[config.mk]
export PLATFORM = asap7
export DESIGN_NAME = keypad_scanner
export DESIGN_NICKNAME = d
export VERILOG_FILES = /design/src/rtl/keypad_scanner.sv
export SDC_FILE = /design/constraint.sdc
export NUM_CORES = 1
export LEC_CHECK = 0
export BUFFER_PORTS_ARGS = -buffer_cell BUFx2_ASAP7_75t_R
export CAP_MARGIN = 0
export CORE_ASPECT_RATIO = 1.1
export CORE_UTILIZATION = 55
export CORNER = BC
export CTS_BUF_LIST = BUFx8_ASAP7_75t_R
export CTS_CLUSTER_SIZE = 8
export DETAILED_ROUTE_END_ITERATION = 10
export PLACE_DENSITY = 0.74
export SYNTH_ARGS = -nofsm -noshare
export SYNTH_HDL_FRONTEND = slang
export SYNTH_SLANG_ARGS = --single-unit
[constraint.sdc]
# times in ps, capacitances in fF
create_clock -name clk -period 555 [get_ports clk]
set_clock_uncertainty 10 [all_clocks]
set_input_delay 55.5 -clock clk [delete_from_list [all_inputs] [get_ports clk]]
set_output_delay 55.5 -clock clk [all_outputs]
set_load 2 [all_outputs]
[src/rtl/keypad_scanner.sv]
// 4x3 matrix keypad scanner/debouncer/encoder; optional auto-repeat under KEYPAD_REPEAT_EN.
// Press-to-strobe latency <= 2 + 3*SCAN_DIV + DEBOUNCE_CNT + 2 clocks; no backpressure, Valid_1 is a fire-and-forget strobe.
module keypad_scanner #(
  parameter int SCAN_DIV      = 16,
  parameter int DEBOUNCE_CNT  = 1024,
  parameter int REPEAT_DELAY  = 500000,
  parameter int REPEAT_PERIOD = 100000
) (
  input  logic       clk,
  input  logic       reset_1,
  input  logic [3:0] row,
  output logic [2:0] col,
  output logic [3:0] Code_1,
  output logic       Valid_1,
  output logic       S_Row
);

  localparam int MAX_SD = (SCAN_DIV > DEBOUNCE_CNT) ? SCAN_DIV : DEBOUNCE_CNT;
  localparam int MAX_RP = (REPEAT_DELAY > REPEAT_PERIOD) ? REPEAT_DELAY : REPEAT_PERIOD;
  localparam int MAXP   = (MAX_SD > MAX_RP) ? MAX_SD : MAX_RP;
  localparam int CW     = $clog2(MAXP) + 1;
  localparam logic [CW-1:0] DIV_LAST = CW'(SCAN_DIV - 1);
  localparam logic [CW-1:0] DB_LIM   = CW'(DEBOUNCE_CNT);
  localparam logic [CW-1:0] ONE      = CW'(1);

  typedef enum logic [2:0] {SCAN, DEBOUNCE, EMIT, HOLD, RELEASE} state_t;

  state_t        state, state_n;
  logic [3:0]    row_meta, rs;
  logic [1:0]    col_idx, col_idx_n, col_adv;
  logic [1:0]    row_idx, row_idx_n, low_idx;
  logic [CW-1:0] div_cnt, div_cnt_n, cnt, cnt_n;
  logic [3:0]    code_n, low, pat;
  logic          valid_n, srow_n, one_low;
`ifdef KEYPAD_REPEAT_EN
  localparam logic [CW-1:0] RD_LIM = CW'(REPEAT_DELAY);
  localparam logic [CW-1:0] RP_LIM = CW'(REPEAT_PERIOD);
  logic [CW-1:0] hold_cnt, hold_cnt_n;
  logic          rpt_first, rpt_first_n;
`endif

  function automatic logic [CW-1:0] sat_inc(input logic [CW-1:0] x);
    sat_inc = (&x) ? x : x + ONE;
  endfunction

  function automatic logic [3:0] map_code(input logic [1:0] r, input logic [1:0] c);
    if (r == 2'd3) begin
      case (c)
        2'd0:    map_code = 4'b1011;
        2'd1:    map_code = 4'b0000;
        default: map_code = 4'b1010;
      endcase
    end else begin
      map_code = ({2'b00, r} * 4'd3) + {2'b00, c} + 4'd1;
    end
  endfunction

  // Exactly one row low means a single candidate key; anything else is idle or a ghost.
  assign low     = ~rs;
  assign one_low = (low != 4'd0) && ((low & (low - 4'd1)) == 4'd0);
  assign low_idx = low[0] ? 2'd0 : low[1] ? 2'd1 : low[2] ? 2'd2 : 2'd3;
  assign pat     = ~(4'b0001 << row_idx);
  assign col_adv = (col_idx == 2'd2) ? 2'd0 : col_idx + 2'd1;

  always_ff @(posedge clk or negedge reset_1) begin
    if (!reset_1) begin
      row_meta <= 4'hF;
      rs       <= 4'hF;
      state    <= SCAN;
      col_idx  <= 2'd0;
      row_idx  <= 2'd0;
      div_cnt  <= '0;
      cnt      <= '0;
      Code_1   <= 4'h0;
      Valid_1  <= 1'b0;
      S_Row    <= 1'b0;
`ifdef KEYPAD_REPEAT_EN
      hold_cnt  <= '0;
      rpt_first <= 1'b1;
`endif
    end else begin
      row_meta <= row;
      rs       <= row_meta;
      state    <= state_n;
      col_idx  <= col_idx_n;
      row_idx  <= row_idx_n;
      div_cnt  <= div_cnt_n;
      cnt      <= cnt_n;
      Code_1   <= code_n;
      Valid_1  <= valid_n;
      S_Row    <= srow_n;
`ifdef KEYPAD_REPEAT_EN
      hold_cnt  <= hold_cnt_n;
      rpt_first <= rpt_first_n;
`endif
    end
  end

  always_comb begin
    state_n   = state;
    col_idx_n = col_idx;
    row_idx_n = row_idx;
    div_cnt_n = div_cnt;
    cnt_n     = cnt;
    code_n    = Code_1;
    valid_n   = 1'b0;
    srow_n    = S_Row;
`ifdef KEYPAD_REPEAT_EN
    hold_cnt_n  = hold_cnt;
    rpt_first_n = rpt_first;
`endif
    case (state)
      SCAN: begin
        if (div_cnt == DIV_LAST) begin
          div_cnt_n = '0;
          if (one_low) begin
            row_idx_n = low_idx;
            cnt_n     = ONE;
            state_n   = DEBOUNCE;
          end else begin
            col_idx_n = col_adv;
          end
        end else begin
          div_cnt_n = sat_inc(div_cnt);
        end
      end
      DEBOUNCE: begin
        if (rs != pat) begin
          state_n   = SCAN;
          col_idx_n = col_adv;
          cnt_n     = '0;
        end else begin
          cnt_n = sat_inc(cnt);
          if (cnt_n >= DB_LIM) begin
            state_n = EMIT;
            code_n  = map_code(row_idx, col_idx);
          end
        end
      end
      EMIT: begin
        valid_n = 1'b1;
        srow_n  = 1'b1;
        cnt_n   = '0;
        state_n = HOLD;
      end
      HOLD: begin
        if (rs[row_idx]) begin
          state_n = RELEASE;
          cnt_n   = ONE;
`ifdef KEYPAD_REPEAT_EN
          hold_cnt_n  = '0;
          rpt_first_n = 1'b1;
`endif
        end else begin
          cnt_n = '0;
`ifdef KEYPAD_REPEAT_EN
          hold_cnt_n = sat_inc(hold_cnt);
          if (hold_cnt_n == (rpt_first ? RD_LIM : RP_LIM)) begin
            valid_n     = 1'b1;
            hold_cnt_n  = '0;
            rpt_first_n = 1'b0;
          end
`endif
        end
      end
      RELEASE: begin
        if (!rs[row_idx]) begin
          state_n = HOLD;
          cnt_n   = '0;
        end else begin
          cnt_n = sat_inc(cnt);
          if (cnt_n >= DB_LIM) begin
            state_n   = SCAN;
            srow_n    = 1'b0;
            col_idx_n = col_adv;
            div_cnt_n = '0;
            cnt_n     = '0;
          end
        end
      end
      default: state_n = SCAN;
    endcase
  end

  always_comb begin
    case (col_idx)
      2'd0:    col = 3'b110;
      2'd1:    col = 3'b101;
      default: col = 3'b011;
    endcase
  end

endmodule

# Word-level counts from Yosys, hierarchy flattened
# Cells that the tools add are included.
[word_totals] regBits=61 latch_bits=0 ramBits=0 rom_bits=0 inputBits=6 memories=0
[op_classes] add_sub_neg=6 n_mul=1 div_mod_pow=0 order_cmp=2 eq_ne=19 shifts=1 n_mux=40 bitwise_logic=4 n_reduce_logical=18
[op_table] op="$mux 20" count=10
[op_table] op="$pmux 20 s5" count=1
[op_table] op="$add 20x1->20 const B" count=2
[op_table] op="$pmux 20 s2" count=1
[op_table] op="$reduce_and 20->1" count=2
[op_table] op="$mux 3" count=7
[op_table] op="$eq 20x4->1 const B" count=1
[op_table] op="$ge 20x11->1 const B" count=1
[op_table] op="$mux 2" count=8
[op_table] op="$pmux 3 s5" count=1
[op_table] op="$ne 2x2->1 const B" count=7
[op_table] op="$reduce_and 3->1" count=4
[op_table] op="$ne 3x3->1 const B" count=3
[op_table] op="$not 4->4" count=2
[op_table] op="$pmux 4 s2" count=1
[op_table] op="$eq 3x2->1 const B" count=2
[op_table] op="$mux 1" count=6
[op_table] op="$pmux 2 s3" count=1
[op_table] op="$pmux 3 s2" count=1
[op_table] op="$reduce_and 6->1" count=1
[op_table] op="$reduce_and 5->1" count=1
[op_table] op="$reduce_bool 5->1" count=1
[op_table] op="$add 4x1->4 const B" count=1
[op_table] op="$add 4x2->4" count=1
[op_table] op="other kinds (23)" count=25

# Longest topological paths before layout
# Gate-level depths: netlist of the first run.
[logic_depth] depth_word=8 depth_mapped=12

# Worst setup path before layout of the first run
# No wires, ideal clock.
[synth_timing] path_kind="reg2reg" from="register cnt[0]" to="register cnt[12]" arrival_time_ps=303.4 setup_slack_ps=225.9 stages_incl_launch_ff=13 path_buffers=4 synth_period_minus_slack_ps=329.1 cell_sequence="DFFASRHQNx1 OR5x1 BUFx6f OR4x1 BUFx6f OR3x1 AO22x2 OR3x1 OA21x2 BUFx6f BUFx12f AO21x1 AOI22x1"
[synth_via] elab_chain_len=6 elab_cells_between_ends=8 classes_between="add/sub: 1; order compare: 1; mux: 5; reduce/logical: 1"
[synth_lines] element="from (decl)" line="32" source="logic [CW-1:0] div_cnt, div_cnt_n, cnt, cnt_n;"
[synth_lines] element="from (signal assigned)" line="88" source="cnt <= cnt_n;"
[synth_lines] element="$add 20x1->20 or $reduce_and 20->1 (tied branches)" line="43" source="sat_inc = (&x) ? x : x + ONE;"
[synth_lines] element="$mux 20 (*)" line="43"
[synth_lines] element="$ge 20x11->1" line="172" source="if (cnt_n >= DB_LIM) begin"
[synth_lines] element="$mux 20" line="172"
[synth_lines] element="$mux 20" line="167" source="if (!rs[row_idx]) begin"
[synth_lines] element="$pmux 20 s5 (*)" line="112" source="case (state)"
# Every way passes the cells marked *; elsewhere a longest branch is shown, timed or not.
# A chain may end at the register's enable or synchronous reset.

# Worst setup path in the final report of the first run
[layout_timing] from="register cnt[0]" to="register div_cnt[4]"
[layout_via] elab_chain_len=5 elab_cells_between_ends=6 classes_between="add/sub: 1; order compare: 1; eq/ne: 1; mux: 1; reduce/logical: 2"
[layout_lines] element="$add 20x1->20 or $reduce_and 20->1 (tied branches)" line="43"
[layout_lines] element="$mux 20 (*)" line="43"
[layout_lines] element="$ge 20x11->1 (*)" line="172"
[layout_lines] element="$ne 2x2->1 (no line) (*)"
[layout_lines] element="$reduce_and 4->1 (no line) (*)"
[layout_lines] element="to (signal assigned)" line="87" source="div_cnt <= div_cnt_n;"
[layout_lines] element="to (decl)" line="32"
# Marked as above.

==> results of run 1 <==
==> area by class of cell <==
cell class                 count  area (um2)  area share
inverter                      60        2.62      0.0414
multi-input combinational    283        29.2       0.461
clock buffer                  13        2.27      0.0359
tap                           78        2.27      0.0359
clock inverter                 3       0.204     0.00322
timing repair buffer          14        1.02      0.0161
tie                           61        2.67      0.0421
sequential                    61        23.1       0.365
==> sequential cells by signal, summed over array words and instances (netlist names), 2 cells and up <==
register,count
row_meta,4
state,3
row_idx,2
rs,4
cnt,20
col_idx,2
div_cnt,20
Code_1,4
==> metrics by stage <==
stage	hold slack, ps	instances	power, mW	area, um2	utilization
6_report	4.97	573	0.622	63.4	0.623
5_1_grt	3.05	573	0.645	63.4	0.623
3_5_place_dp	21.3	557	0.452	60.9	0.598
4_1_cts	4.31	573	0.623	63.4	0.623
3_3_place_gp	20.9	557	0.448	60.9	0.598
2_1_floorplan	19.7	485	0.432	59.6	-
==> Yosys cell counts (2+ instances only) <==
cell | n | area share
AO22x1 | 4 | 0.0092
AO21x1 | 55 | 0.084
AOI22x1 | 5 | 0.013
OR5x1 | 4 | 0.0082
AND3x1 | 13 | 0.020
AOI211x1 | 2 | 0.0061
OAI22x1 | 5 | 0.013
AOI21x1 | 17 | 0.035
NAND3x1 | 2 | 0.0056
AO32x1 | 4 | 0.0082
OA21x2 | 31 | 0.055
DFFASRHQNx1 | 61 | 0.41
NOR2x1 | 20 | 0.031
OA31x2 | 2 | 0.0077
AND5x1 | 2 | 0.0041
OAI21x1 | 6 | 0.012
BUFx5 | 2 | 0.0041
OR3x1 | 18 | 0.028
OA211x2 | 7 | 0.014
INVx1 | 60 | 0.046
XNOR2x2 | 4 | 0.011
AND4x1 | 10 | 0.018
BUFx2 | 12 | 0.015
OR2x2 | 15 | 0.023
BUFx6f | 4 | 0.010
NAND2x1 | 22 | 0.034
AND2x2 | 7 | 0.011
OR4x1 | 15 | 0.027
OR3x2 | 2 | 0.0036
NOR3x1 | 5 | 0.014
==> logic make-up (layout without fill, tap and decap cells) <==
group,count (synthesis),count (layout)
AO/OA/AOI/OAI,140,140
XOR/XNOR,5,5
buffers and inverters,80,90
flip-flops,61,61
other,1,61
AND/OR/NAND/NOR,138,138
==> per-layer routing <==
metal  wire [um]  vias to the layer above  global-route usage
M1             -                     1553                   -
M2           353                     2213               0.177
M3           532                      196               0.181
M4            74                       22              0.0217
M5            19                        0              0.0218
M6             0                        0                   0
M7             0                        -                   0
==> report_power, final <==
group | internal, mW | switching [mW] | leakage [nW] | total (mW)
clock network | 0.107 | 0.0641 | 2.11 | 0.171
registers | 0.142 | 0.0337 | 6.41 | 0.175
logic | 0.115 | 0.161 | 22.7 | 0.275
==> worst max-delay path by stage <==
stage	from	endpoint	slack (ps)
6_report	cnt[0]$_DFFE_PN0P_	div_cnt[4]$_DFFE_PN0P_	131
5_1_grt	cnt[0]$_DFFE_PN0P_	div_cnt[4]$_DFFE_PN0P_	120
4_1_cts	cnt[0]$_DFFE_PN0P_	div_cnt[4]$_DFFE_PN0P_	135
3_5_place_dp	cnt[0]$_DFFE_PN0P_	div_cnt[4]$_DFFE_PN0P_	137
3_3_place_gp	cnt[0]$_DFFE_PN0P_	div_cnt[4]$_DFFE_PN0P_	143
2_1_floorplan	cnt[0]$_DFFE_PN0P_	cnt[12]$_DFFE_PN0P_	226
==> critical path, cell delays in order, from the launching register on <==
cell	delay, ps
DFFASRHQNx1	56
OR5x1	62
OR5x1	48
OR3x1	48
OA21x2	29
NAND2x2	14
AOI211x1	83
NOR2x1	30
AO22x1	25
==> layout by cell type (no fill, tap or decap), types with 14 or more instances in the layout <==
master	count
TIEHIx1	61
DFFASRHQNx1	61
OA21x2	31
INVx1	60
AOI21x1	17
OR4x1	15
NAND2x1	22
NOR2x1	20
OR2x2	15
AO21x1	55
BUFx2	14
OR3x1	18
==> flow_metrics.tcl, run 1 <==
set metrics [dict create \
    drive_gt1_frac 0.210 \
    r2r_slack_ps 131 \
    first_pass_iters 4 \
    gp_congestion 0.567 \
    rsz0062_at_grt "false" \
    post_cts_resized 0 \
    gr-total-overflow 0 \
    synth_adder_area_share 0 \
    htree_levels 3 \
    routed_via_density 6.95 \
    crit_path_start_kind "register" \
    core_area_um2 102 \
    clkSinkCount 61 \
    cts_tree "built" \
    path_clk_slew_ps 11 \
    io_pins 15 \
    fin_ws_ps 131 \
    diodes 0 \
    synthSimpleGateAreaFrac 0.233 \
    max_cap_violations 0 \
    required_ps 571 \
    die_h_um 12.7 \
    grt_use_total 0.0827 \
    postRouteAntennaNets 0 \
    grt_pass1_wl_mm 1.62 \
    io_buffers 14 \
    crit_fanout 22 \
    setup_violations 0 \
    irDropWorstVdd_v 0.00454 \
    cts.path.max_buffers 2 \
    synthesis.area_um2 57.0 \
    clkLatencyLatePin_ps 40 \
    critPathKind "register to register" \
    num_rows 39 \
    fin_crit_sh 0.764 \
    regToRegStartpoint "cnt[0]$_DFFE_PN0P_" \
    ys_seq_elements 61 \
    wl_per_cell_um 1.71 \
    hold-path-cell-count 1 \
    grt_pass1_vias 3701 \
    syn_avg_cell_area_um2 0.134 \
    whs_endpoint "row_meta[2]$_DFF_PN1_" \
    drt-initial-drc-count 90 \
    die_area_um2 148 \
    synthXorXnorAreaFrac 0.0141 \
    fin_crit_ps 424 \
    cts_hold_buf 0 \
    ys_types 39 \
    final.setup.tns_ps 0 \
    synth-compound-area-share 0.265 \
    leakagePower_nw 31.2 \
    slew_violations 0 \
    synth_comb_area_leader "compound AO/OA/AOI/OAI gates" \
    r2r_end "div_cnt[4]$_DFFE_PN0P_" \
    netlist_instances 425 \
    drc 0 \
    cp_data_arrival_time_ps 440 \
    crit_path_end_kind "register" \
    ys.flop_type "DFFASRHQNx1" \
    post-dp-hpwl_um 708 \
    hp-class "input port to register" \
    async_reset_ff_frac 1.00 \
    hold_violations 0 \
    nets 496 \
    cts_setup_buffers 0 \
    cts_made_buffers 9 \
    area_delta_synth_final_pct 11.1 \
    drt-total-wl_um 980 \
    cts_root_buf "BUFx8" \
    die_w_um 11.7 \
    status "completed" \
    grt_max_degree 62 \
    min_from "row[2]" \
    vias 3984 \
    fillers 527 \
    fmax_ghz 2.36 \
    yosysSeqAreaShare 0.406 \
    pre_cts_slack_ps 137 \
    rr_worst_depth 8 \
    yosys_warnings 1 \
    power-per-cell-area_nw_per_um2 9820 \
    relSlewSlack 0.277 \
    worstMarginPinSlew_ps 231 \
    initial_core_util 0.560 \
]
No activity file was read; power rests on OpenSTA's default activity.
==> run 2: changes to the inputs <==
Settings changed: ABC_AREA set to 1.
Clock period 555 ps to 440 ps, I/O delays scaled along.
==> run 2 against run 1 <==
Compared with the run above: area after synthesis rose by 14%; die area increased by 11%; worst setup slack got worse by 61 ps; combinational power about the same; first-iteration DRC count fell by 12%; synthesized cell count rose by 19%; largest power group unchanged; critical path type unchanged; non-clock buffer count increased by 5.
==> flow_metrics.tcl, run 2 <==
set metrics [dict create \
    nets 589 \
    grt_use_total 0.0827 \
    regToRegStartpoint "cnt[0]$_DFFE_PN0P_" \
    routed_via_density 6.56 \
    drc 0 \
    yosys-top-cells-area "DFFASRHQNx1, NAND2x1, NOR2x1, NAND3x1, INVx1" \
    p_sw_frac 0.436 \
    rsz0062_at_grt "false" \
    critPathKind "register to register" \
    final_cell_mix "INVx1, NAND2x1, DFFASRHQNx1, TIEHIx1, NOR2x1" \
    ys_types 30 \
    pwr-share-comb 0.404 \
    grt_pass1_wl_mm 1.79 \
    path_cells "NOR2x2 > NAND2x2 > NOR2x2 > NAND3x2 > INVx3 > NOR2x1 > NAND3x1 > NOR2x2 > NAND2x1 > AOI21x1 > NOR2x2 > NOR2x1 > AOI21x1" \
    diodes 0 \
    cts_made_buffers 9 \
    cts.path.max_buffers 2 \
    min_from "row[0]" \
    hp-class "input port to register" \
    postRouteAntennaNets 0 \
    first_pass_iters 3 \
    yosys.area.top_type_share 0.357 \
    m2Wirelength_um 416 \
    area_delta_synth_final_pct 11.2 \
    drt-total-wl_mm 1.06 \
    power-per-cell-area_nw_per_um2 9430 \
    num_rows 41 \
    yosys_warnings 1 \
    wl_m4_um 81 \
    cts_root_buf "BUFx8" \
    irDropWorstVdd_v 0.00507 \
    critPathMaxStageDelay_ps 58 \
    fmax_ghz 2.71 \
    r2r_slack_ps 70 \
    core_area_um2 114 \
    crit_path_start_kind "register" \
    required_ps 457 \
    gr-total-overflow 0 \
    yosysMostFrequentCell "NAND2x1" \
    syn_avg_cell_area_um2 0.128 \
    wl_m3_um 541 \
    crit_path_end_kind "register" \
    hold_violations 0 \
    clkSinkCount 61 \
    clkLatencyLatePin_ps 42 \
    ys_seq_elements 61 \
    slew_violations 0 \
    post-dp-hpwl_um 771 \
    netlist_instances 507 \
    leakagePower_nw 36.7 \
    vias 4394 \
    pwr-share-clk 0.290 \
    drt-initial-drc-count 79 \
    worstMarginPinSlew_ps 217 \
    reg.largest.list "cnt (20), div_cnt (20)" \
    htree_levels 3 \
    crit_fanout 20 \
    initial_core_util 0.567 \
    crit_start "cnt[0]$_DFFE_PN0P_" \
    fin_crit_sh 0.840 \
    gp_congestion 0.535 \
    cp_data_arrival_time_ps 387 \
    yosysSeqAreaShare 0.357 \
    cts_tree "built" \
    slowest_stage "DFFASRHQNx1" \
    ys_top_cells_by_count "NAND2x1, INVx1, DFFASRHQNx1" \
    relSlewSlack 0.323 \
    final.setup.tns_ps 0 \
    path_clk_slew_ps 12 \
    die_area_um2 165 \
    status "completed" \
    p_int_uw 383 \
    p_switching_uw 296 \
    synthesis.area_um2 64.8 \
    setup_violations 0 \
    die_h_um 13.4 \
    wl_per_cell_um 1.57 \
    fin_crit_ps 370 \
    fin_total_pwr_uw 679 \
    die_w_um 12.3 \
    yosysTopAreaCell "DFFASRHQNx1" \
    drive_gt1_frac 0.145 \
    cp_common_cell "NOR2x2" \
    cts_setup_buffers 0 \
    io_buffers 14 \
    ys.flop_type "DFFASRHQNx1" \
    seqPwrFrac 0.305 \
    io_pins 15 \
    max_cap_violations 0 \
    grt_max_degree 62 \
    grt_pass1_vias 4041 \
    async_reset_ff_frac 1.00 \
]
-- run 2: cell count changes after synthesis, sizes merged, moves of 22 or more --
cell | previous run | this run
OAI21 | 6 | 28
NAND2 | 23 | 87
NAND3 | 2 | 27
INV | 60 | 87
AO21 | 55 | 33
NOR2 | 20 | 66
-- run 2: logic make-up after synthesis --
kind of cell / share of synthesized area
compound gates: 0.196
flops: 0.357
xor+xnor: 0.00743
simple gates: 0.357
buf+inv: 0.0817
other cells: 0.000675
-- run 2: path summary, 6_finish.rpt --
path,endpoint,cells after the start
max,div_cnt[19]$_DFFE_PN0P_,13
min,row_meta[0]$_DFF_PN1_,2
max reg2reg,div_cnt[19]$_DFFE_PN0P_,13
min reg2reg,rs[0]$_DFF_PN1_,1
max in group asynchronous,rs[2]$_DFF_PN1_,1
min in group asynchronous,Code_1[2]$_DFFE_PN0P_,1
-- run 2: critical path: cells and delay by family (launching register included) --
kind	cells	cell delay, ps
AND/OR/NAND/NOR	10	216
flip-flops	1	58
AO/OA/AOI/OAI	2	28
buffers and inverters	1	24
-- run 2: layout make-up --
type	instances	area (um2)
tie	61	2.67
clock buffer	10	1.75
tap	82	2.39
fill	626	42.2
multi-input combinational	344	36.3
timing repair buffer	19	1.40
sequential	61	23.1
clock inverter	6	0.467
inverter	87	3.91
-- run 2: layer usage --
metal / share of wire / global-route usage
M5: 0.015 / 0.0191
M7: 0 / 0
M4: 0.077 / 0.0220
M2: 0.39 / 0.198
M6: 0 / 0
M3: 0.51 / 0.166
-- run 2: power groups by stage --
stage               Clock [mW]  Sequential (mW)  Combinational [mW]
global route             0.206            0.209               0.288
CTS                      0.199            0.208               0.275
finish                   0.197            0.207               0.275
floorplan                    0            0.204               0.261
detailed placement           0            0.211               0.273
global placement             0            0.210               0.271
-- run 2: per-stage QoR --
stage               hold slack [ps]  cell area, um2   util  worst slack [ps]  cells
finish                         3.15            72.0  0.631              70.4    670
global route                   2.20            72.0  0.631              57.1    670
CTS                            3.63            72.0  0.631              75.5    670
detailed placement             21.3            69.5  0.609              78.2    650
global placement               21.0            69.5  0.609              81.2    650
floorplan                      8.21            67.4      -               134    567
-- run 2: timing repair --
item | in CTS | in global routing
hold buffers | 4 | 0
endpoints found under the hold margin | 4 | 0
gates resized for setup | 0 | 0
==> run 3: changes to the inputs <==
Clock period 440 ps to 380 ps, I/O delays scaled along.
==> run 3 against run 2 <==
Compared with the run above: non-clock buffer count up 9; critical path depth unchanged; via count down 0.55%; first-iteration DRC count down 44%; combinational power up 19%; maximum frequency up 7.6%; register-to-register slack worse by 34 ps; cell area up 1.1%; utilization up 0.66 points; routed wire length up 3.4%; clock power up 15%; critical endpoint is now div_cnt[11]$_DFFE_PN0P_; largest power group unchanged.
==> flow_metrics.tcl, run 3 (synthesized netlist as in run 2, its figures left out) <==
set metrics [dict create \
    status "completed" \
    cts_hold_buf 8 \
    fillers 616 \
    gp_congestion 0.561 \
    wl_per_cell_um 1.61 \
    cts_setup_buffers 0 \
    cts_made_buffers 9 \
    hold_violations 0 \
    post_cts_resized 0 \
    final_cell_mix "NAND2x1, INVx1, DFFASRHQNx1, TIEHIx1, NOR2x1" \
    die_h_um 13.4 \
    cts.path.max_buffers 2 \
    reg.largest.list "cnt (20), div_cnt (20)" \
    first_pass_iters 2 \
    drt-total-wl_mm 1.09 \
    min_from "row[2]" \
    vias 4370 \
    path_clk_slew_ps 12 \
    irDropWorstVdd_v 0.00475 \
    fin_total_pwr_uw 794 \
    fin_crit_sh 0.904 \
    hold_slack_ps 10.1 \
    rsz0062_at_grt "false" \
    nets 598 \
    cp_data_arrival_time_ps 360 \
    power-per-cell-area_nw_per_um2 10900 \
    slowest_stage "DFFASRHQNx1" \
    clkSinkCount 61 \
    crit_start "cnt[0]$_DFFE_PN0P_" \
    multiInputGateArea_um2 36.3 \
    max_cap_violations 0 \
    drc 0 \
    postRouteAntennaNets 0 \
    gr-total-overflow 0 \
    drive_gt1_frac 0.159 \
    grt_use_total 0.0852 \
    critPathMaxStageDelay_ps 57 \
    leakagePower_nw 37.3 \
    relSlewSlack 0.553 \
    io_buffers 14 \
    crit_path_start_kind "register" \
    layout_commonest_cell "NAND2x1" \
    critPathKind "register to register" \
    setup_violations 0 \
    slew_violations 0 \
    hp-class "input port to register" \
    clkLatencyLatePin_ps 41 \
    io_pins 15 \
    dpl-instance-area_um2 70.0 \
    required_ps 396 \
    final.setup.tns_ps 0 \
    seq_area_um2 23.1 \
    grt_pass1_vias 4129 \
    design_area_um2 72.8 \
    regToRegStartpoint "cnt[0]$_DFFE_PN0P_" \
    post-dp-hpwl_um 806 \
    cts_tree "built" \
    num_rows 41 \
    path_cells "NOR2x2 > NAND2x2 > NOR2x2 > NAND3x2 > INVx3 > AOI21x1 > NAND2x1 > NOR2x2 > NAND3x2 > NAND3x2 > BUFx3 > OAI21x1 > NAND2x1" \
    crit_fanout 16 \
    grt_pass1_wl_mm 1.84 \
    drt-initial-drc-count 44 \
    diodes 0 \
    crit_path_end_kind "register" \
    area_delta_synth_final_pct 12.4 \
    die_area_um2 165 \
    die_w_um 12.3 \
    routed_via_density 6.44 \
    fmax_ghz 2.91 \
    core_area_um2 114 \
    cts_root_buf "BUFx8" \
    worstMarginPinSlew_ps 143 \
    initial_core_util 0.567 \
    grt_max_degree 39 \
    fin_crit_ps 344 \
    htree_levels 3 \
]
-- run 3: worst max-delay path, delay by kind of cell (launching register included) --
family,cells,cell delay (ps)
buf+inv,2,48
simple gates,9,175
compound gates,2,31
flops,1,57
-- run 3: final timing paths --
path / to / slack [ps] / cells past startpoint
setup / recovery: div_cnt[11]$_DFFE_PN0P_ / 36 / 13
hold / removal: row_meta[2]$_DFF_PN1_ / 10 / 3
setup reg to reg: div_cnt[11]$_DFFE_PN0P_ / 36 / 13
hold reg to reg: rs[1]$_DFF_PN1_ / 20 / 1
max in group asynchronous: cnt[6]$_DFFE_PN0P_ / 278 / 2
min in group asynchronous: state[0]$_DFFE_PN0P_ / 14 / 1
-- run 3: where the power goes --
group | internal, mW | total [mW] | switching, mW
registers | 0.205 | 0.240 | 0.0350
logic | 0.119 | 0.327 | 0.207
clock network | 0.118 | 0.227 | 0.109
-- run 3: area by class of cell --
class,instances,area share
tie,61,0.0367
clock buffer,9,0.0216
clock inverter,7,0.00841
inverter,87,0.0537
tap,82,0.0329
timing repair buffer,28,0.0300
multi-input combinational,344,0.499
sequential,61,0.318
-- run 3: metal layers --
metal  track usage  wire [um]  vias up  part of all wire
M1               -          -     1730                 -
M2           0.186        401     2444              0.37
M3           0.186        587      174              0.54
M4          0.0200         80       22             0.073
M5          0.0226         21        0             0.019
M6               0          0        0                 0
M7               0          0        -                 0
-- run 3: stage by stage --
step | instances | util | setup WS [ps]
after floorplan | 567 | - | 74.3
after global placement | 655 | 0.613 | 46.7
after detailed placement | 655 | 0.613 | 40.3
after CTS | 679 | 0.637 | 38.8
after global routing | 679 | 0.637 | 24.9
final | 679 | 0.637 | 36.4
